[config.mk]
export PLATFORM = ihp-sg13g2
export DESIGN_NAME = seven_tube_capture
export DESIGN_NICKNAME = d
export VERILOG_FILES = /design/src/rtl/seven_tube_capture.sv
export SDC_FILE = /design/constraint.sdc
export NUM_CORES = 1
export LEC_CHECK = 0
export BUFFER_PORTS_ARGS = -buffer_cell sg13g2_buf_2
export CORE_ASPECT_RATIO = 0.6
export CORE_MARGIN = 20
export CORE_UTILIZATION = 55
export CTS_BUF_LIST = sg13g2_buf_4 sg13g2_buf_8
export DETAILED_ROUTE_END_ITERATION = 7
export PLACE_DENSITY_LB_ADDON = 0.12
export SLEW_MARGIN = 20
export SYNTH_ARGS = -nofsm -noshare
export SYNTH_HDL_FRONTEND = slang
export SYNTH_SLANG_ARGS = --single-unit
[constraint.sdc]
create_clock -name clk -period 2.12 [get_ports clk]
set_clock_uncertainty 0.15 [all_clocks]
set_input_delay 0.424 -clock clk [delete_from_list [all_inputs] [get_ports clk]]
set_output_delay 0.424 -clock clk [all_outputs]
set_load 0.02 [all_outputs]
[src/rtl/seven_tube_capture.sv]
// Reader side of a six-digit multiplexed seven-segment scan bus: debounces each digit,
// decodes it back to a hex nibble and reassembles the 24-bit word shown on the display.
module seven_tube_capture #(
    parameter int unsigned SETTLE = 256
) (
    input  logic        clk,
    input  logic        rst_n,
    input  logic [7:0]  seg_in,
    input  logic [2:0]  sel_in,
    output logic [23:0] odata,
    output logic        odata_valid,
    output logic        frame_err
);

    typedef enum logic {WAIT, COLLECT} state_t;

    localparam logic [15:0] SETTLE_W  = 16'(SETTLE);
    localparam logic [15:0] SETTLE_M1 = 16'(SETTLE - 1);

    logic [2:0]  sel_m, s_sel, p_sel, last_sel, exp_idx, exp_d;
    logic [7:0]  seg_m, s_seg, p_seg;
    logic [15:0] cnt;
    logic [23:0] dbuf, dbuf_d, odata_d;
    state_t      state, state_d;
    logic        same, accept, fresh, good, wr, err_d, valid_d;
    logic [3:0]  nib;

    // Active-low g..a patterns; anything outside the table is flagged as bad.
    always_comb begin
        good = 1'b1;
        nib  = '0;
        unique case (s_seg[6:0])
            7'h40: nib = 4'h0;
            7'h79: nib = 4'h1;
            7'h24: nib = 4'h2;
            7'h30: nib = 4'h3;
            7'h19: nib = 4'h4;
            7'h12: nib = 4'h5;
            7'h02: nib = 4'h6;
            7'h78: nib = 4'h7;
            7'h00: nib = 4'h8;
            7'h10: nib = 4'h9;
            7'h08: nib = 4'hA;
            7'h03: nib = 4'hB;
            7'h46: nib = 4'hC;
            7'h21: nib = 4'hD;
            7'h06: nib = 4'hE;
            7'h0E: nib = 4'hF;
            default: good = 1'b0;
        endcase
    end

    assign same   = (s_sel == p_sel) && (s_seg == p_seg);
    assign accept = same && (cnt == SETTLE_M1);
    // A re-accept of the digit just taken (e.g. after a short glitch) is dropped here.
    assign fresh  = accept && (s_sel != last_sel);

    always_comb begin
        state_d = state;
        exp_d   = exp_idx;
        dbuf_d  = dbuf;
        odata_d = odata;
        err_d   = 1'b0;
        valid_d = 1'b0;
        wr      = 1'b0;
        if (fresh) begin
            case (state)
                WAIT: begin
                    if (s_sel == 3'd0 && good) begin
                        wr      = 1'b1;
                        exp_d   = 3'd1;
                        state_d = COLLECT;
                    end else if (s_sel > 3'd5 || !good) begin
                        err_d = 1'b1;
                    end
                end
                COLLECT: begin
                    if (good && s_sel == exp_idx) begin
                        wr = 1'b1;
                        if (exp_idx == 3'd5) begin
                            odata_d = {dbuf[23:4], nib};
                            valid_d = 1'b1;
                            state_d = WAIT;
                        end else begin
                            exp_d = exp_idx + 3'd1;
                        end
                    end else if (good && s_sel == 3'd0) begin
                        err_d = 1'b1;
                        wr    = 1'b1;
                        exp_d = 3'd1;
                    end else begin
                        err_d   = 1'b1;
                        state_d = WAIT;
                    end
                end
                default: state_d = WAIT;
            endcase
        end
        for (int unsigned i = 0; i < 6; i++) begin
            if (wr && s_sel == 3'(i)) dbuf_d[23 - 4*i -: 4] = nib;
        end
    end

    always_ff @(posedge clk or negedge rst_n) begin
        if (!rst_n) begin
            sel_m       <= '0;
            seg_m       <= '1;
            s_sel       <= '0;
            s_seg       <= '1;
            p_sel       <= '0;
            p_seg       <= '1;
            cnt         <= '0;
            state       <= WAIT;
            exp_idx     <= '0;
            last_sel    <= 3'd7;
            dbuf        <= '0;
            odata       <= '0;
            odata_valid <= 1'b0;
            frame_err   <= 1'b0;
        end else begin
            sel_m <= sel_in;
            seg_m <= seg_in;
            s_sel <= sel_m;
            s_seg <= seg_m;
            p_sel <= s_sel;
            p_seg <= s_seg;
            if (!same)
                cnt <= '0;
            else if (cnt < SETTLE_W)
                cnt <= cnt + 16'd1;
            if (fresh) last_sel <= s_sel;
            state       <= state_d;
            exp_idx     <= exp_d;
            dbuf        <= dbuf_d;
            odata       <= odata_d;
            odata_valid <= valid_d;
            frame_err   <= err_d;
        end
    end

endmodule

==> results.cfg, run 1 <==
[die]
coreArea_um2 = 13400
die_area_um2 = 25800
io_pins = 39
die_h_um = 133
taps = 0
start_util_pct = 58.8
die_x_um = 194
rows = 23

[timing]
fanout_violations = 1
timing_hold_violations_final = 0
drv_slew = 0
setup_violations = 0
period_share_pct = 94.0
post-route-min-period_ns = 1.99
fin_ws_ns = 0.127
fin_tns_setup_ns = 0
fmax_ghz = 0.502
relSlewSlack_pct = 83.5
worstMarginPinSlew_ns = 0.413

[critical_path]
reg2regPathDepth = 11
worstSetupPathType = register to register
cp.arrival_ns = 1.95
r2r-end = dbuf[5]
r2r_slack_ns = 0.13
crit_end = dbuf[5]
required_ns = 2.08
cp_max_fo = 7
rr_startpoint = s_seg[0]
crit_start = s_seg[0]
crit_path_end_kind = register
start_kind = register

[pwr]
vdd_ir_drop_max_uv = 5930
finalPower_mw = 3.79
power_density_nw_per_um2 = 429
p_leak_nw = 337

[synthesis]
syn_area_per_cell_um2 = 22.4
ys_types = 29
ys_warn_count = 1
synthFlopType = dfrbpq_1
postSynthCellCount = 352
yosysSeqAreaShare_pct = 63.5
syn-num-nets = 365
synth-seq-cells = 102
syn-cell-area_um2 = 7870

[placed_design]
place.gp.congestion = 0.492
dp_hpwl_um = 8990
dp_worst_setup_slack_ns = 0.128
port_buffers = 38

[finish]
nets = 449
drive_above_1_share_pct = 14.4
diodes = 0
syn_to_final_growth_pct = 12.1

[grt]
track_usage_pct = 6.46
grt_pass1_vias = 3024
overflow = 0
grt_max_degree = 17
grt_first_pass_wirelength_um = 19100
antenna_found_initial = 0

[drt]
drc = 0
first_iter_violations = 155
wirelength_um = 12100
firstDrtPassIters = 4
routedWlPerCell_um = 27.2
vias_per_cell = 6.32
vias = 2804
antenna_left = 0

[clocking]
clockBufferDepth = 2
cts_buffers = 17
h-tree-depth = 4
cts_sinks = 102
path_clk_slew_ns = 0.03
ctsHoldBuffers = 0
clockRootBuffer = buf_8
cts_tree = built
clk_latency_ns = 0.23

[run_status]
status = complete, but fails checks
violations = max-fanout violations

[hold_path]
hold_depth = 0
hp-class = register to register

[run]
maxCapViolations = 0
## cell usage in the layout, fill, tap and decap left out, drive strengths merged
cell,synthesis,layout
or2,3,3
mux2,45,45
nand2b,7,7
and2,14,14
or4,1,1
a22oi,2,2
nand3,13,13
buf,21,103
nor2b,6,6
o21ai,12,12
nor3,6,6
nand3b,3,3
a21o,3,3
nand4,14,14
dfrbpq,102,102
a221oi,2,2
and3,3,3
xor2,7,7
nor4,7,7
and4,7,7
inv,15,25
a21oi,7,7
nor2,19,19
xnor2,19,19
nand2,14,14
## critical path: stages (launching register included)
cell	delay, ns
dfrbpq_1	0.23
buf_2	0.15
buf_1	0.17
nor2_1	0.08
a221oi_1	0.20
nand2b_1	0.13
nand4_1	0.16
buf_1	0.11
buf_1	0.11
nand4_1	0.06
buf_1	0.14
mux2_1	0.18
## how the worst min path moves through the flow
| stage | start | end | slack, ns |
|---|---|---|---|
| 2_1_floorplan | seg_m[0] | s_seg[0] | 0.03 |
| 3_3_place_gp | seg_m[7] | s_seg[7] | 0.03 |
| 3_5_place_dp | seg_m[7] | s_seg[7] | 0.03 |
| 4_1_cts | seg_m[6] | s_seg[6] | 0.04 |
| 5_1_grt | seg_m[0] | s_seg[0] | 0.05 |
| 6_report | sel_m[0] | s_sel[0] | 0.04 |
## layout make-up
| type | count | area (um^2) |
|---|---|---|
| Fill cell | 632 | 4570 |
| Multi-Input combinational cell | 214 | 2580 |
| Timing Repair Buffer | 86 | 706 |
| Clock buffer | 17 | 401 |
| Clock inverter | 10 | 54.4 |
| Inverter | 15 | 81.6 |
| Sequential cell | 102 | 5000 |
## per-stage QoR
stage	utilization (%)	cell area [um^2]	instances	hold slack, ns
after CTS	65.6	8790	440	0.0428
after floorplan	-	7870	352	0.0336
after detailed placement	62.2	8330	413	0.0342
after global placement	62.2	8330	413	0.0338
final	65.9	8820	444	0.0404
after global routing	65.9	8820	444	0.0466
## power by group
part           switching [mW]  internal, mW
sequential             0.0117          2.61
clock                   0.455         0.598
combinational          0.0703        0.0393
## flip-flops by register name (all words and copies together), names as in the netlist, 8 cells and up
register and cells:
p_seg 8, dbuf 20, s_seg 8, seg_m 8, odata 24, cnt 16
## cells by family (layout without fill, tap and decap cells)
group,count (synthesis),count (layout),synth area share (%)
multiplexers,45,45,10.4
flip-flops,102,102,63.5
XOR/XNOR,26,26,4.79
AND/OR/NAND/NOR,117,117,14.3
buffers and inverters,36,128,3.71
AO/OA/AOI/OAI,26,26,3.32
## cells in the mapped netlist, drive strengths merged, types with 12 or more instances
library cell  instances  share of area [%]
and2                 14                1.6
buf                  21                2.7
nand2                14                1.3
nand3                13                1.5
inv                  15                1.0
o21ai                12                1.4
nor2                 19                1.8
dfrbpq              102                 63
nand4                14                1.9
xnor2                19                3.5
mux2                 45                 10
## metal layers
metal   share of wire, %  global-route usage [%]  vias to the layer above  routed length (um)
Metal1                 -                       -                     1472                   -
Metal3                49                    11.1                       57                5870
Metal4               2.2                       0                        6                 265
Metal2                49                    15.2                     1269                5910
Metal5              0.31                       0                        -                  37
## timing repair
item,in CTS,in global routing
setup endpoints to repair,0,30
setup buffers,0,4
gates resized for setup,0,2
Note: power is estimated with default switching activity, not from simulation.
==> run 2: changes to the inputs <==
Settings changed: CORE_ASPECT_RATIO 0.6 to default, CORE_MARGIN 20 to default, SKIP_CTS_REPAIR_TIMING from default to 1.
==> run 2 against run 1 <==
Effect of this change: the flow still finishes with violations (max-fanout violations); clock-buffer cell count did not move; via count fell by 0.53%; design area rose by 1.7%; largest cell class unchanged; highest routed layer is now Metal4.
==> results.cfg, run 2 (synthesis results as in run 1) <==
[critical_path]
worstSetupPathType = register to register
rr_startpoint = s_seg[1]
r2r_slack_ns = 0.27
crit_start = s_seg[1]
crit_path_end_kind = register
required_ns = 2.18
cp_max_fo = 7
crit_end = dbuf[23]
r2r-end = dbuf[23]
cp.arrival_ns = 1.92
start_kind = register
reg2regPathDepth = 9

[clocking]
path_clk_slew_ns = 0.04
cts_sinks = 102
clk_latency_ns = 0.34
h-tree-depth = 4
clockRootBuffer = buf_4
clockBufferDepth = 2
cts_buffers = 17
cts_tree = built

[finish]
instances_no_fill = 458
regMostFlops = odata
diodes = 0
largest_reg_flops = 24
layout_common_cells = 102 x dfrbpq_1, 53 x buf_1, 45 x mux2_1
syn_to_final_growth_pct = 14.0
top_regs = odata x24, dbuf x20, cnt x16
drive_above_1_share_pct = 13.8
final_common_cell = dfrbpq_1
nets = 463

[die]
die_area_um2 = 23900
start_util_pct = 56.4
io_pins = 39
rows = 31
die_h_um = 155
taps = 0
die_x_um = 155
coreArea_um2 = 13900

[drt]
vias = 2789
firstDrtPassIters = 4
routed-wl-metal4_um = 343
wirelength_um = 10800
metal2Wirelength_um = 5640
routedWlPerCell_um = 23.6
dr_wl_metal3_um = 4830
drc = 0
vias_per_cell = 6.09
first_iter_violations = 203
antenna_left = 0

[hold_path]
hp-class = input pin to register

[timing]
rsz0062_at_grt = no
setup_violations = 0
fanout_violations = 1
drv_slew = 0
period_share_pct = 87.4
fin_ws_ns = 0.267
fin_tns_setup_ns = 0
worstMarginPinSlew_ns = 0.420
hold_ws_ns = 0.0369
timing_hold_violations_final = 0
fmax_ghz = 0.540
post-route-min-period_ns = 1.85
relSlewSlack_pct = 83.3

[placed_design]
dp_hpwl_um = 8120
port_buffers = 38
placedCellCount = 424
place.gp.congestion = 0.468
dp_worst_setup_slack_ns = 0.192

[grt]
overflow = 0
grt_max_degree = 17
grt_first_pass_wirelength_um = 18100
grt_pass1_vias = 2916
track_usage_pct = 6.60
antenna_found_initial = 0

[run_status]
violations = max-fanout violations
status = complete, but fails checks

[pwr]
p_leak_nw = 371
vdd_ir_drop_max_uv = 10600
power_density_nw_per_um2 = 421
finalPower_mw = 3.77

[run]
maxCapViolations = 0
==> run 2: worst min path at each step <==
stage          slack (ns)  endpoint       from  depth (start not counted)
6_report             0.04  seg_m[3]  seg_in[3]                          2
5_1_grt             0.004  seg_m[0]  seg_in[0]                          2
4_1_cts              0.01  sel_m[1]  sel_in[1]                          1
3_5_place_dp         0.03  s_seg[2]   seg_m[2]                          0
3_3_place_gp         0.03  s_sel[2]   sel_m[2]                          0
2_1_floorplan        0.03  s_seg[0]   seg_m[0]                          0
==> run 2: layout make-up <==
class                   instances  area (um^2)
repair buffers                100          867
clock buffers                  17          392
inverters                      15         81.6
clock inverters                10         54.4
fillers                       645         4980
multi-input cells             214         2580
flip-flops and latches        102         5000
==> run 2: report_power, final <==
group | internal (mW) | total (mW) | switching, mW
Clock | 0.584 | 1.04 | 0.460
Sequential | 2.61 | 2.62 | 0.00813
Combinational | 0.0436 | 0.116 | 0.0719
Total | 3.23 | 3.77 | 0.540
==> run 2: worst max-delay path, cell delays in order (launching register included) <==
cell,delay (ns)
dfrbpq_1,0.19
buf_1,0.13
buf_1,0.15
nand2b_1,0.13
nor4_1,0.19
a221oi_1,0.10
nand4_1,0.11
buf_1,0.13
nand3_1,0.25
mux2_1,0.19
==> run 2: through the flow <==
stage               area [um^2]  utilization (%)
CTS                        8890             63.7
floorplan                  7870                -
detailed placement         8440             60.5
global placement           8440             60.5
global route               8970             64.3
finish                     8970             64.3
==> run 2: metal layers <==
| layer | track usage (%) | up-vias | share of wire (%) |
|---|---|---|---|
| Metal1 | - | 1503 | - |
| Metal2 | 16.8 | 1225 | 52 |
| Metal3 | 10.3 | 61 | 45 |
| Metal4 | 0.134 | 0 | 3.2 |
| Metal5 | 0 | - | 0 |
==> run 3: changes to the inputs <==
Settings changed: CORE_MARGIN from default to 30, GPL_TIMING_DRIVEN from default to 0.
==> run 3 against run 2 <==
Effect of this change: the flow still finishes with violations (max-fanout violations); clock-buffer cell count is the same; maximum frequency shrank 9.7%; design area grew 1.4%; worst hold slack gained 0.0025 ns; routed wire length grew 12%; critical path type unchanged.
==> results.cfg, run 3 (synthesis results as in run 1) <==
[run_status]
status = complete, but fails checks
violations = max-fanout violations

[die]
rows = 31
taps = 0
start_util_pct = 56.4
die_area_um2 = 32300
die_h_um = 180
die_x_um = 180
io_pins = 39
coreArea_um2 = 13900

[grt]
overflow = 0
track_usage_pct = 5.24
grt_pass1_vias = 2987
antenna_found_initial = 0
grt_first_pass_wirelength_um = 19100
grt_max_degree = 17

[finish]
nets = 468
diodes = 0
layout_common_cells = 99 x dfrbpq_1, 46 x buf_2, 45 x buf_1, 45 x mux2_1, 25 x inv_1
fin_area_um2 = 9100
regMostFlops = odata
syn_to_final_growth_pct = 15.6
largest_reg_flops = 24
top_regs = odata x24, dbuf x20, cnt x16
final_core_util_pct = 65.2
final_common_cell = dfrbpq_1
drive_above_1_share_pct = 17.3

[pwr]
power_density_nw_per_um2 = 416
vdd_ir_drop_max_uv = 4270
p_leak_nw = 365

[timing]
drv_slew = 0
fin_ws_ns = 0.0688
fin_tns_setup_ns = 0
fanout_violations = 1
fmax_ghz = 0.488
timing_hold_violations_final = 0
hold_ws_ns = 0.0394
relSlewSlack_pct = 84.6
period_share_pct = 96.8
worstMarginPinSlew_ns = 0.386
post-route-min-period_ns = 2.05
setup_violations = 0

[critical_path]
cp_slowest_cell = or4_1
crit_path_end_kind = register
critical-path-max-stage-delay_ns = 0.21
worst-path-buf-inv = 6
path_cells = buf_8 -> xnor2_1 -> nand4_1 -> buf_2 -> or4_1 -> buf_4 -> buf_4 -> nor4_2 -> buf_1 -> and4_1 -> buf_1 -> mux2_1
cp_max_fo = 8
required_ns = 2.19
cp.arrival_ns = 2.12
crit_family = simple AND/OR/NAND/NOR gates
worstSetupPathType = register to register
start_kind = register

[run]
maxCapViolations = 0

[drt]
vias = 2870
drc = 0
wirelength_um = 12200
firstDrtPassIters = 4
first_iter_violations = 155
antenna_left = 0
routedWlPerCell_um = 26.2
vias_per_cell = 6.20

[clocking]
clockRootBuffer = buf_4
clk_latency_ns = 0.34
h-tree-depth = 4
clockBufferDepth = 2
cts_tree = built
cts_buffers = 17
cts_sinks = 102
path_clk_slew_ns = 0.04

[placed_design]
placed_area_um2 = 8430
dp_hpwl_um = 8860
dp_worst_setup_slack_ns = -0.419
port_buffers = 38
place.gp.congestion = 0.504

[hold_path]
hp-class = input pin to register
[run 3: cell count changes in the layout (fill, tap and decap cells not counted), sizes merged]
cell	change
buf	+5
[run 3: final timing paths]
check | startpoint | endpoint | slack (ns) | cells after the start
min | seg_in[1] | seg_m[1] | 0.04 | 2
min in group asynchronous | rst_n | cnt[7] | 0.40 | 3
min reg2reg | sel_m[2] | s_sel[2] | 0.04 | 0
max in group asynchronous | rst_n | odata[17] | 0.65 | 6
max reg2reg | s_sel[0] | dbuf[12] | 0.07 | 12
max | s_sel[0] | dbuf[12] | 0.07 | 12
[run 3: per-layer routing]
metal   up-vias  global-route usage (%)  wire, um
Metal5        -                       0         9
Metal4        3                       0       275
Metal1     1505                       -         -
Metal3       47                    8.53      5490
Metal2     1315                    12.9      6380
[run 3: area by class of cell]
type,instances,area (um^2)
buffer,21,216
clock buffer,17,392
clock inverter,10,54.4
fill,638,4850
inverter,15,81.6
multi-input combinational,214,2590
sequential,102,5000
timing repair buffer,84,764
[run 3: where the power goes]
group / total [mW] / internal, mW / switching (mW)
clock: 1.05 / 0.584 / 0.461
sequential: 2.62 / 2.61 / 0.00934
combinational: 0.123 / 0.0483 / 0.0742
[run 3: through the flow]
stage,instances,total power [mW]
CTS,447,3.81
finish,463,3.79
floorplan,352,2.70
global placement,390,2.75
global route,463,3.89
detailed placement,420,2.76
